File: src/rtl/mem_arbiter.sv
// Two-port round-robin arbiter for the shared data-memory/MMIO bus.
// Port 0 is the CPU load/store unit and port 1 is the DMA/boot loader.
// A port may hold the bus for a bounded multi-beat burst by asserting lock.
// Read data is captured one cycle after the grant.
module mem_arbiter #(
  parameter int MAX_BURST = 8
) (
  input  logic        clk,
  input  logic        rst_n,
  input  logic        r0_req,
  input  logic        r0_we,
  input  logic        r0_lock,
  input  logic [31:0] r0_addr,
  input  logic [31:0] r0_wdata,
  input  logic        r1_req,
  input  logic        r1_we,
  input  logic        r1_lock,
  input  logic [31:0] r1_addr,
  input  logic [31:0] r1_wdata,
  output logic        r0_gnt,
  output logic        r1_gnt,
  output logic        r0_rvalid,
  output logic        r1_rvalid,
  output logic [31:0] r0_rdata,
  output logic [31:0] r1_rdata,
  output logic        memwrite,
  output logic        memread,
  output logic [31:0] addr,
  output logic [31:0] writedata,
  input  logic [31:0] readdata
);

  localparam int CW      = $clog2(MAX_BURST + 1);
  // With a one-cycle burst limit there is nothing to lock, so lock is ignored.
  localparam bit LOCK_EN = (MAX_BURST > 1);

  typedef enum logic [1:0] {NONE, OWN0, OWN1} state_t;

  state_t          state_q, state_d;
  logic            last_q, last_d;
  logic [CW-1:0]   cnt_q, cnt_d;
  logic [CW-1:0]   cnt_inc;
  logic            burst_end;
  logic            gnt0, gnt1;

  // Owner state, last-granted pointer and burst counter.
  always_ff @(posedge clk or negedge rst_n) begin
    if (!rst_n) begin
      state_q <= NONE;
      last_q  <= 1'b1;
      cnt_q   <= '0;
    end else begin
      state_q <= state_d;
      last_q  <= last_d;
      cnt_q   <= cnt_d;
    end
  end

  // Arbitration and ownership transitions; an exiting owner still gets its last beat.
  always_comb begin
    state_d   = state_q;
    last_d    = last_q;
    cnt_d     = cnt_q;
    gnt0      = 1'b0;
    gnt1      = 1'b0;
    cnt_inc   = cnt_q + CW'(1);
    burst_end = (cnt_inc == CW'(MAX_BURST));
    case (state_q)
      NONE: begin
        if (r0_req && (!r1_req || last_q)) gnt0 = 1'b1;
        else if (r1_req)                   gnt1 = 1'b1;
        if (gnt0) begin
          last_d = 1'b0;
          if (r0_lock && LOCK_EN) begin
            state_d = OWN0;
            cnt_d   = CW'(1);
          end
        end
        if (gnt1) begin
          last_d = 1'b1;
          if (r1_lock && LOCK_EN) begin
            state_d = OWN1;
            cnt_d   = CW'(1);
          end
        end
      end
      OWN0: begin
        gnt0  = r0_req;
        cnt_d = cnt_inc;
        if (!r0_lock || burst_end) begin
          state_d = NONE;
          cnt_d   = '0;
        end
      end
      OWN1: begin
        gnt1  = r1_req;
        cnt_d = cnt_inc;
        if (!r1_lock || burst_end) begin
          state_d = NONE;
          cnt_d   = '0;
        end
      end
      default: begin
        state_d = NONE;
        cnt_d   = '0;
      end
    endcase
  end

  // Grants are suppressed while reset is held so no strobe reaches the bus.
  assign r0_gnt = gnt0 & rst_n;
  assign r1_gnt = gnt1 & rst_n;

  // Bus mux: granted port drives the bus, otherwise everything is zero.
  always_comb begin
    memwrite  = 1'b0;
    memread   = 1'b0;
    addr      = '0;
    writedata = '0;
    if (r0_gnt) begin
      memwrite  = r0_we;
      memread   = ~r0_we;
      addr      = r0_addr;
      writedata = r0_wdata;
    end else if (r1_gnt) begin
      memwrite  = r1_we;
      memread   = ~r1_we;
      addr      = r1_addr;
      writedata = r1_wdata;
    end
  end

  // Registered read return; rdata holds until the next read to the same port.
  always_ff @(posedge clk or negedge rst_n) begin
    if (!rst_n) begin
      r0_rvalid <= 1'b0;
      r1_rvalid <= 1'b0;
      r0_rdata  <= '0;
      r1_rdata  <= '0;
    end else begin
      r0_rvalid <= r0_gnt & ~r0_we;
      r1_rvalid <= r1_gnt & ~r1_we;
      if (r0_gnt && !r0_we) r0_rdata <= readdata;
      if (r1_gnt && !r1_we) r1_rdata <= readdata;
    end
  end

endmodule

File: config.mk
export PLATFORM = asap7
export DESIGN_NAME = mem_arbiter
export DESIGN_NICKNAME = d
export VERILOG_FILES = /design/src/rtl/mem_arbiter.sv
export SDC_FILE = /design/constraint.sdc
export NUM_CORES = 1
export LEC_CHECK = 0
export ABC_CLOCK_PERIOD_IN_PS = 210
export BUFFER_PORTS_ARGS = -buffer_cell BUFx4_ASAP7_75t_R
export CORE_ASPECT_RATIO = 1.5
export CORE_MARGIN = 2.5
export CORE_UTILIZATION = 40
export CORNER = BC
export DETAILED_ROUTE_END_ITERATION = 8
export PLACE_DENSITY = 0.74
export SYNTH_ARGS = -nofsm -noshare
export SYNTH_HDL_FRONTEND = slang
export SYNTH_SLANG_ARGS = --single-unit
File: constraint.sdc
# times in ps, capacitances in fF
create_clock -name clk -period 210 [get_ports clk]
set_input_delay 42 -clock clk [delete_from_list [all_inputs] [get_ports clk]]
set_output_delay 42 -clock clk [all_outputs]
set_load 1 [all_outputs]
# == After elaboration in Yosys (flattened, before gate mapping) ==
# Cells that the tools add are included.
# op_classes
addsub,1
n_eq_ne,5
n_mux,31
bitwise,6
n_reduce_logical,15
# ops
cell,count
32-bit two-way mux,4
4-bit two-way mux,6
2-bit two-way mux,6
4-bit case mux with 3 select lines,1
1-bit two-way mux,11
2-bit case mux with 3 select lines,1
1-bit logical NOT,5
"4-bit by 1-bit adder with 4-bit output, second input constant",1
1-bit AND,4
"4-bit == test, second input constant",1
"2-bit inequality test, second input constant",2
1-bit case mux with 2 select lines,2
2-bit AND reduction,2
1-bit logical AND,3
1-bit logical OR,3
"2-bit by 1-bit == test with 1-bit output, second input constant",1
"2-bit == test, second input constant",1
2-bit logical NOT,1
1-bit inverter,2
2-bit nonzero test,1
# word_totals
regBits,73
inputBits,168

# == Longest topological paths before layout ==
# Gate-level depths: netlist of the first run.
# logic_depth
word_depth,9
mapped_depth,7
mapped_depth_nobuf,6

# == Least setup slack after synthesis of the first run ==
# Ideal clock, no wire load.
# synth_timing
path_type,register -> output
start,reg state_q[0]
end,out addr[0]
t_arrival_ps,152.8
required_time_ps,168.0
slack_ps,15.2
stages_incl_launch_ff,6
n_path_buf,2
path_cell_list,DFFASRHQNx1 > NAND3x1 > AOI21x1 > BUFx2 > BUFx2 > AO32x1
# synth_between
elab_chain_cells,5
elab_cells_between_ends,9
# synth_rtl
element,line_no,text
from (decl),39,"state_t state_q, state_d;"
from (signal assigned),53,state_q <= state_d;
2-bit == test / 2-bit logical NOT (equally long branches),68,case (state_q)
1-bit case mux with 2 select lines,68,
1-bit AND,112,assign r1_gnt = gnt1 & rst_n;
32-bit two-way mux,125,end else if (r1_gnt) begin
32-bit two-way mux (*),120,if (r0_gnt) begin
to (decl),28,"output logic [31:0] addr,"
# Every way passes the cells marked *; elsewhere a longest branch is shown, timed or not.

# == Worst setup path in the final report of the first run ==
# layout_timing
start,reg state_q[1]
end,out writedata[25]
# layout_between
elab_chain_cells,5
elab_cells_between_ends,9
# layout_rtl
element,line_no,text
2-bit == test / 2-bit logical NOT (equally long branches),68,
1-bit case mux with 2 select lines,68,
1-bit AND,112,
32-bit two-way mux,125,
32-bit two-way mux (*),120,
to (decl),29,"output logic [31:0] writedata,"
# Marked as above.

==> results summary, run 1 <==
The static leakage is 57.7 nW. Registers take 27.7 sq um. The startpoint class of the critical path is a register. The utilization after layout came out at 71.5%. The synthesized cell area came out at 57.0 sq um. The final design instance area without fill is 98.9 sq um.

The insertion delay of the later-clocked pin in the worst-skew pair is 48 ps. The maximum achievable frequency came out at 4.04 GHz. The total power consumption of the routed design is 2.61 mW.

The average size of a mapped cell is 0.138 sq um. Setup repair after global routing could not meet its margin everywhere. The count of hold buffers inserted by post-cts repair is 0. STA puts the critical path data arrival time at 206 ps. The floorplan die area came out at 289 sq um. The first-pass iteration count of the detailed router is 6.

After detailed placement, the design holds a cell count of 889. The category of the critical setup timing path is register to output port. The synthesis-stage register bit count is 73.

For the worst setup path, the data required time is 168 ps. TritonCTS built the clock tree. In this run the worst path has a maximum fanout of 7. Setup slack on the critical path of the routed design comes to -37.8 ps. The final clock skew came out at 2.68 ps. The largest voltage drop on the vdd net came out at 9.03 mV.

The count of different cell masters after synthesis came out at 29. By area the synthesized netlist is led by DFFASRHQNx1_ASAP7_75t_R, AO32x1_ASAP7_75t_R, AND2x2_ASAP7_75t_R, INVx1_ASAP7_75t_R, AO21x2_ASAP7_75t_R. From synthesis to final layout, the design area changed by 73.4%. Row generation in the floorplan step produced 53 rows. The worst setup path is captured at an output port. In this run the power density over the cells is 26400 nW/um^2.

The count of clock tree sinks is 73. TritonCTS created 9 clock buffers. The run finished, with violations left.

The maximum root-to-sink buffer count came out at 2. Input and output buffers added on the ports amount to 301. The top cell type's share of synthesized area is 48.5%. The initial detailed-routing violation count came out at 186. Once placement finished, the instance area stood at 94.6 sq um. The final number of max-transition violations was 0.

The antenna diode count came out at 0. The core region is 138 sq um. The area occupied by multi-input gates came out at 23.2 sq um. The wire length after detailed routing came out at 2700 um. The count of maximum capacitance violations is 0. The floorplan die width is 14.7 um.

The warning count from the yosys run is 1. The post-layout net count is 973. The number of global-route vias before repair is 5652. The H-tree depth reported by CTS is 3. The number of primary I/O pins came out at 302.

The setup TNS is -2299 ps. The library cells used most frequently in the layout, excluding fill and tap cells, are BUFx4_ASAP7_75t_R, INVx1_ASAP7_75t_R, DFFASRHQNx1_ASAP7_75t_R, TIEHIx1_ASAP7_75t_R, AO32x1_ASAP7_75t_R. Global routing consumed, over all layers together, 10.6% of the routing resources. The portion of the clock cycle consumed by the worst path in the final layout came out at 118%. The logic depth of the worst register-to-register path is 9. The number of hold violations in the final report is 0. The via density per instance is 6.55. The final reports fail on negative setup slack. The library cell used most frequently in the layout, excluding fill and tap cells, is BUFx4_ASAP7_75t_R.

The proportion of layout cells with a drive suffix above 1 came out at 58.3%. The pin count of the biggest net entering global routing is 48. The number of remaining DRC errors came out at 0. The transition time of the tightest slew-check pin came out at 109 ps. The share of the Yosys chip area taken by registers is 48.5%. In this run the remaining antenna-violating nets after routing total 0.

The global placement routability congestion is 0.696. The cell type with the largest total area after synthesis is DFFASRHQNx1_ASAP7_75t_R. The starting density of the core is 41.2%. The first global-routing pass estimated 3670 um of wire. The count of placed standard cells in the final layout, fillers left out is 916. The relative max-transition margin came out at 66.0%. The total via count after detailed routing came out at 5997. The number of fill cells in the layout is 749. The estimated wirelength of the detail-placed design is 2290 um. The number of instances on the worst hold path came out at 2. Dividing the detail-routed wire length by the instance count gives 2.95 um. For this run the aggregate overflow at the end of global routing stands at 0. The total of endpoints with negative setup slack in the final report is 68. After layout, the minimum clock period comes to 248 ps. The vertical die dimension came out at 19.6 um. Counting every instance in the synthesized netlist gives 412. The worst min-delay path class is primary input to register. The clock transition at the registers of the reported paths came out at 18 ps. The root buffer cell chosen for the clock tree is BUFx4_ASAP7_75t_R.
[per-layer routing]
layer | up-vias | wire (um) | track usage (%)
M2 | 3094 | 729 | 18.4
M7 | - | 1 | 0
M5 | 2 | 150 | 4.12
M3 | 673 | 1080 | 17.4
M4 | 94 | 734 | 13.8
M6 | 2 | 0 | 0
M1 | 2132 | - | -
[area by class of cell]
cell class | instances | area share (%)
tie | 73 | 3.23
inverter | 79 | 3.55
timing repair buffer | 343 | 36.9
clock inverter | 3 | 0.280
tap | 106 | 3.13
sequential | 73 | 28.0
clock buffer | 13 | 1.49
multi-input combinational | 226 | 23.4
[flip-flops by register name, indices dropped and copies added (netlist names)]
| name | count |
|---|---|
| cnt_q | 4 |
| last_q | 1 |
| r0_rdata | 32 |
| r0_rvalid | 1 |
| r1_rdata | 32 |
| r1_rvalid | 1 |
| state_q | 2 |
[cell families (layout without fill, tap and decap cells)]
family                 count (synthesis)  after routing  share of synthesized area, %
AO/OA/AOI/OAI                        142            142                          26.8
AND/OR/NAND/NOR                       83             83                          13.3
flip-flops                            73             73                          48.5
XOR/XNOR                               1              1                         0.281
buffers and inverters                112            438                          11.0
other                                  1             73                        0.0767
[per-stage QoR]
step | hold slack (ps) | setup WS [ps]
finish | 10.0 | -37.8
global route | 9.56 | -42.2
CTS | 10.5 | -35.3
detailed placement | 45.7 | -2.40
global placement | 45.2 | -2.40
floorplan | 16.2 | 15.2
[power by group]
part,internal [mW],switching [mW],total (mW)
clock network,0.177,0.192,0.369
logic,0.879,0.539,1.42
registers,0.753,0.0712,0.825
total,1.81,0.802,2.61
[worst max-delay path: stages, from the launching register on]
cell                     delay (ps)
DFFASRHQNx1_ASAP7_75t_R          48
AND2x2_ASAP7_75t_R               21
AOI21x1_ASAP7_75t_R               9
BUFx6f_ASAP7_75t_R               17
BUFx4f_ASAP7_75t_R               17
AO32x1_ASAP7_75t_R               27
BUFx4f_ASAP7_75t_R               15
[path summary, 6_finish.rpt]
path	start	to	slack [ps]
max reg2reg	state_q[0]$_DFFE_PN0P_	r0_rdata[19]$_DFFE_PN0P_	9
min reg2reg	cnt_q[3]$_DFF_PN0_	cnt_q[3]$_DFF_PN0_	46
min in group asynchronous	rst_n	r0_rdata[24]$_DFFE_PN0P_	17
max in group asynchronous	rst_n	last_q$_DFFE_PN1P_	84
max	state_q[1]$_DFFE_PN0P_	writedata[25]	-38
min	readdata[4]	r1_rdata[4]$_DFFE_PN0P_	10
[cells in the mapped netlist, drive strengths merged]
master	instances
NAND2	2
AO32	68
INV	79
OR3	3
DFFASRHQN	73
AO221	1
AND3	3
OR2	5
TIEHI	1
OA211	3
AOI21	1
XOR2	1
AO211	1
NAND3	2
AND2	65
OA21	5
AO22	1
NOR2	2
BUF	33
AO21	62
NOR3	1
[timing repair]
item | 4_1_cts | 5_1_grt
gates cloned | 1 | 4
pin swaps | 3 | 11
setup buffers | 3 | 3
gates resized for setup | 73 | 9
hold endpoints to repair | 0 | 0
setup endpoints to repair | 68 | 68
Note: power is estimated with default switching activity, not from simulation.
==> inputs of run 2 (changes only) <==
--- a/config.mk
+++ b/config.mk
@@ -12,6 +12,7 @@
 export CORE_UTILIZATION = 40
 export CORNER = BC
 export DETAILED_ROUTE_END_ITERATION = 8
+export GPL_TIMING_DRIVEN = 0
 export PLACE_DENSITY = 0.74
 export SYNTH_ARGS = -nofsm -noshare
 export SYNTH_HDL_FRONTEND = slang
==> run 2 against run 1 <==
Effect of this change: the flow still finishes with violations (negative setup slack); clock power about the same; register-to-register slack got worse by 9 ps; largest cell class unchanged; worst hold slack worse by 6.0 ps; final area rose by 1.0%; sequential cell count did not move; critical path depth increased by 1; final cell count is 1.6% higher; wire length rose by 1.0%; non-clock buffer count up 16; combinational power barely moved; sequential power barely moved.
==> results summary, run 2 (synthesis gave the netlist of run 1 again) <==
CTS built an H-tree with a depth of 3. The worst min-delay path class is primary input to asynchronous set/reset pin. The number of fill cells in the layout is 775. Across the run, the number of max-cap violations was 0.

The detailed router finished its first iteration with 96 violations. In this run the vertical extent of the chip is 19.6 um. The critical path buffer and inverter count came out at 4. The portion of the clock cycle consumed by the worst path in the final layout came out at 124%. The total via count after detailed routing is 6008. In the final design database the tool counted 989 nets.

The overall fraction of global-route tracks in use came out at 11.0%. Measured against its own limit, the worst slew margin works out to 75.4%. The checks that failed: negative setup slack. The global placement routability congestion is 0.622. The floorplan die width is 14.7 um. The first global-routing pass estimated 3780 um of wire. The kind of end point of the critical path is an output port.

The insertion delay of the later-clocked pin in the worst-skew pair is 47 ps. The proportion of layout cells with a drive suffix above 1 came out at 59.2%. The number of cell rows came out at 53. The top cell types in the final layout, fill and taps aside, are BUFx4_ASAP7_75t_R, INVx1_ASAP7_75t_R, DFFASRHQNx1_ASAP7_75t_R, TIEHIx1_ASAP7_75t_R, AO32x1_ASAP7_75t_R. The sequential cell area in the final layout is 27.7 sq um. The final clock skew came out at 3.05 ps. The largest driver fanout on the critical path came out at 5. The final number of max-transition violations came out at 0. The root buffer cell chosen for the clock tree is BUFx4_ASAP7_75t_R. The launch instance of the worst register-to-register path is last_q$_DFFE_PN1P_. Based on the critical path, the design can be clocked at up to 3.84 GHz. The area occupied by multi-input gates came out at 23.2 sq um. The clock passes through at most 2 buffers.

Traced cell by cell, the critical path runs through BUFx6f -> NAND3x2 -> AOI21x1 -> BUFx6f -> BUFx3 -> AO32x1 -> BUFx4. Setup slack on the worst reg-to-reg path comes out at -0.7 ps. The average wire per cell in the routed design came out at 2.93 um.

The number of routed nets with antenna violations came out at 0. The number of hold violations in the final report is 0. The total of endpoints with negative setup slack in the final report is 70. For this block, the routed nets add up to 2730 um of wire. The total congestion overflow after global routing came out at 0. For this design the top-level I/O count stands at 302.

The estimated wirelength of the detail-placed design is 2280 um. The worst setup path is launched from a register. The via density per instance is 6.45. Final hold analysis gives a worst-case slack of 4.04 ps. Once placement completed, the tool counted placed cells totaling 891. The worst slack after detailed placement came out at -105 ps. After detailed routing, the number of remaining DRC violations is 0. On the worst path, the slowest cell contributes a delay of 44 ps. The most frequent standard cell in the layout excluding fill and tap cells is BUFx4_ASAP7_75t_R. The run finished, with violations left. The count of clock tree sinks is 73.

The core footprint is 138 sq um. In the post-route analysis, the smallest setup slack over all paths is -50.4 ps. Entering global routing, the biggest net connects 23 pins.

The standard cell with the maximum stage delay on the critical path is DFFASRHQNx1_ASAP7_75t_R. In the final layout, the registers with the most flip-flops are r0_rdata x32, r1_rdata x32, cnt_q x4. The floorplan step defined a die boundary enclosing 289 sq um.

Counting I/O delays and the setup requirement, the final critical path takes 260 ps. Setup repair after global routing could not meet its margin everywhere. The count of placed standard cells in the final layout, fillers left out is 931.

The starting density of the core came out at 41.2%. The worst register-to-register path has a depth of 9. The clock tree from TritonCTS is done. The data arrival at the endpoint of the critical path came out at 218 ps. The capture instance of the worst register-to-register path is r0_rdata[2]$_DFFE_PN0P_. Data on the critical path is required at its endpoint by 168 ps.

The cell that appears most often on the critical path is BUFx6f_ASAP7_75t_R. Among cell families on the critical path, the largest total delay comes from buffers and inverters. The number of global-route vias before repair is 5771. The antenna diode count is 0. Buffers placed on the I/O ports in this run total 301. Across the VDD grid, the largest voltage drop is 7.88 mV. Dividing total power by cell area gives a power density of 26200 nW/um^2. The total CTS buffers came out at 9.

The transition time of the tightest slew-check pin is 78.8 ps. The first detailed-routing pass took 4 iterations. The category of the critical setup timing path is register to output port.

The total power consumption of the routed design came out at 2.62 mW. The static leakage came out at 58.0 nW. The setup TNS is -2932 ps. The layout-stage area growth over the synthesis result is 75.2%. The clock transition at the registers of the reported paths is 18 ps.
-- run 2: cell count changes in the layout (fill, tap and decap cells not counted), sizes merged --
cell,delta
BUF,+15
-- run 2: stage by stage --
step           area, sq um  util [%]
2_1_floorplan         60.2         -
3_3_place_gp          94.0      67.9
3_5_place_dp          94.0      67.9
4_1_cts               98.6      71.3
5_1_grt               99.9      72.2
6_report              99.9      72.2
-- run 2: worst register-to-register path: cells and delay by family (launching register included) --
kind                   cells  stage delay (ps)
flip-flops                 1               46
AND/OR/NAND/NOR            4               63
AO/OA/AOI/OAI              1               11
buffers and inverters      4               77
-- run 2: cell type report --
| type | count | share of cell area [%] |
|---|---|---|
| buffer | 31 | 3.26 |
| clock buffer | 12 | 1.46 |
| clock inverter | 3 | 0.277 |
| inverter | 79 | 3.52 |
| multi-input combinational | 226 | 23.2 |
| sequential | 73 | 27.7 |
| tap | 106 | 3.10 |
| tie | 73 | 3.20 |
| timing repair buffer | 328 | 34.3 |
-- run 2: worst max-delay path by stage --
stage | start | endpoint | slack (ps) | cells past startpoint
detailed placement | rst_n | addr[6] | -105 | 7
global route | state_q[0]$_DFFE_PN0P_ | writedata[27] | -59 | 7
global placement | rst_n | addr[6] | -102 | 7
floorplan | state_q[0]$_DFFE_PN0P_ | addr[0] | 15 | 5
CTS | state_q[1]$_DFFE_PN0P_ | writedata[16] | -52 | 6
finish | state_q[0]$_DFFE_PN0P_ | addr[15] | -50 | 7
-- run 2: power by group --
| part | internal [mW] | switching, mW |
|---|---|---|
| Sequential | 0.753 | 0.0698 |
| Clock | 0.182 | 0.188 |
| Combinational | 0.883 | 0.540 |
| Total | 1.82 | 0.798 |
-- run 2: what timing repair did --
action | CTS | global route
resized for setup | 77 | 36
hold buffers | 8 | 0
endpoints found under the setup margin | 97 | 121
pin swaps | 34 | 17
setup buffers | 6 | 5
hold endpoints to repair | 11 | 0
cloned | 6 | 2
-- run 2: layer usage --
metal / wire length [um] / global-route usage, % / vias to the layer above
M7: 0 / 0 / -
M6: 0 / 0 / 0
M5: 129 / 3.75 / 0
M4: 734 / 13.5 / 79
M3: 1100 / 19.0 / 654
M2: 764 / 19.2 / 3112
M1: - / - / 2163
==> inputs of run 3 (changes only) <==
--- a/config.mk
+++ b/config.mk
@@ -8,7 +8,6 @@
 export ABC_CLOCK_PERIOD_IN_PS = 210
 export BUFFER_PORTS_ARGS = -buffer_cell BUFx4_ASAP7_75t_R
 export CORE_ASPECT_RATIO = 1.5
-export CORE_MARGIN = 2.5
 export CORE_UTILIZATION = 40
 export CORNER = BC
 export DETAILED_ROUTE_END_ITERATION = 8
==> constraint.sdc (replaced) <==
# times in ps, capacitances in fF
create_clock -name clk -period 210 [get_ports clk]
set_input_delay 42 -clock clk [delete_from_list [all_inputs] [get_ports clk]]
set_output_delay 42 -clock clk [all_outputs]
set_load 10 [all_outputs]
==> run 3 against run 2 <==
Effect of this change: combinational power grew 65%; core utilization grew 2.3 points; via count shrank 1.2%; global-route usage grew 2.2 points; critical endpoint is now writedata[17]; critical path depth shrank 1; final cell count grew 0.32%; sequential share of layout area shrank 1.0 points; the run still ends with negative setup slack unresolved; die area shrank 33%.
==> results summary, run 3 (synthesis gave the netlist of run 1 again) <==
The via density per instance came out at 6.35. The number of primary I/O pins came out at 302. The final route contains 5935 vias. In this run the critical register-to-register path is captured at r0_rdata[26]$_DFFE_PN0P_. The flow ran to the end, but the final reports show violations. The core footprint came out at 139 sq um. The number of remaining DRC errors is 0. The utilization after layout came out at 74.5%.

The number of routed nets with antenna violations is 0. The count of placed standard cells in the final layout, fillers left out is 934. Setup violations remaining at the end of the flow were counted as 87. The launch point of the critical path is state_q[0]$_DFFE_PN0P_.

The final number of max-transition violations is 0. The number of global-route vias before repair came to 5973. The final reports fail on negative setup slack.

The total congestion overflow after global routing is 0. Between clock sinks in the finished design, the worst skew comes to 2.76 ps. The global placement routability congestion came out at 0.714. The data arrival at the endpoint of the critical path came out at 221 ps. The shortest clock period the worst path allows after layout came out at 263 ps. The floorplan die area came out at 195 sq um. The final design instance area without fill is 104 sq um.

Setup repair after global routing could not meet its margin everywhere. Fill cells in the final layout number 713. The maximum achievable frequency came out at 3.81 GHz. The startpoint identified for the worst register-to-register timing path is state_q[0]$_DFFE_PN0P_. The floorplan die width is 11.7 um.

The kind of end point of the critical path is an output port. The clock transition at the registers of the reported paths came out at 19 ps. The initial detailed-routing violation count came out at 163. The maximum root-to-sink buffer count came out at 2. The number of cell rows is 53. The post-layout net count came out at 991. In this run the tightest slew margin relative to its limit is 61.0%. The largest driver fanout on the critical path is 7. The wire length after detailed routing came out at 2200 um. The area after detailed placement is 94.7 sq um.

The number of hold violations in the final report came out at 0. The static leakage is 63.8 nW. The CTS root buffer is BUFx4_ASAP7_75t_R.

The post-placement cell count is 891. The power density over cell area is 34100 nW/um^2. The worst-case setup margin in the final layout is -52.6 ps. The worst-case register-to-register setup slack came out at -2 ps. The starting density of the core is 41.0%.

The library cell used most frequently in the layout, excluding fill and tap cells, is BUFx4_ASAP7_75t_R. In the final layout, the registers with the most flip-flops are r0_rdata x32, r1_rdata x32, cnt_q x4. The clock net in this run drives a total of 73 sinks. The peak per-stage delay on the critical path came out at 60 ps. The first detailed-routing pass took 4 iterations. The total CTS buffers came out at 9. The transition time of the tightest slew-check pin came out at 125 ps. TritonCTS built the clock tree. The antenna diode count came out at 0. The tightest hold path in the finished design has a slack of 4.63 ps.

The insertion delay of the later-clocked pin in the worst-skew pair is 47 ps. Among the stages of the critical path, the cell type that occurs most often is BUFx6f_ASAP7_75t_R. Entering global routing, the biggest net connects 35 pins.

Dividing the detail-routed wire length by the instance count gives 2.35 um. At the worst endpoint, the required time is 168 ps. The critical path is of the register to output port type. STA classifies the critical path startpoint as a register.

The logic depth of the worst register-to-register path came out at 9. The vertical die dimension is 16.6 um. The proportion of layout cells with a drive suffix above 1 is 64.4%. The layout-stage area growth over the synthesis result is 81.8%. The count of port buffers added during placement is 301. The largest individual stage delay along the critical path comes from the cell DFFASRHQNx1_ASAP7_75t_R. The H-tree depth reported by CTS came out at 3. The tightest min-delay check is of the primary input to asynchronous set/reset pin type. The critical path goes through NAND3x2 -> AOI21x1 -> BUFx6f -> BUFx3 -> AO32x2 -> BUFx6f. The estimated wirelength of the detail-placed design came out at 1750 um.

The top cell types in the final layout, fill and taps aside, are BUFx4_ASAP7_75t_R, BUFx6f_ASAP7_75t_R, INVx1_ASAP7_75t_R. The first global-routing pass estimated 3210 um of wire. The worst slack after detailed placement is -107 ps. IR analysis of the VDD net gives a maximum drop of 13.3 mV. The overall fraction of global-route tracks in use came out at 13.3%. The portion of the clock cycle consumed by the worst path in the final layout came out at 125%.

The count of maximum capacitance violations is 0. The total power consumption of the routed design came out at 3.53 mW. For the final routed database, the setup TNS stands at -3350 ps.
==> run 3: cell count changes in the layout (fill, tap and decap cells not counted), sizes merged <==
cell  delta
INV      +2
BUF      +1
==> run 3: how the worst max path moves through the flow <==
stage                          to  slack [ps]  depth (start not counted)
finish              writedata[17]         -53                          6
global route        writedata[17]         -59                          6
CTS                      addr[14]         -49                          5
detailed placement       addr[20]        -107                          7
global placement         addr[14]        -106                          7
floorplan                addr[10]          -3                          5
==> run 3: layout make-up <==
class	instances	area, sq um	area share, %
repair buffers	330	36.9	35.6
flip-flops and latches	73	27.7	26.7
multi-input cells	226	24.1	23.2
inverters	79	3.57	3.45
plain buffers	31	3.44	3.32
tie cells	73	3.19	3.08
well taps	106	3.09	2.98
clock buffers	11	1.27	1.22
clock inverters	5	0.452	0.436
==> run 3: metal layers <==
metal / global-route usage (%) / vias to the layer above / wire [um]
M1: - / 2168 / -
M2: 23.5 / 3077 / 599
M3: 25.9 / 546 / 1040
M4: 10.3 / 144 / 418
M5: 6.08 / 0 / 139
M6: 0 / 0 / 0
M7: 0 / - / 0
==> run 3: critical path: cells and delay by family, from the launching register on <==
kind	cells	cell delay [ps]
DFF	1	60
buffers and inverters	3	53
AOI/OAI and AO/OA	2	40
and+or+nand+nor	1	18
==> run 3: power by group <==
part           switching [mW]  internal (mW)
Combinational            1.37          0.971
Sequential             0.0720          0.753
Clock                   0.199          0.160
Total                    1.65           1.88
==> run 3: what timing repair did <==
item                                    CTS  global route
resized for setup                       167            24
cloned                                    2             4
setup buffers                             8            10
hold buffers                              5             0
endpoints found under the setup margin   97            97
pin swaps                                 8             3
hold endpoints to repair                  6             0
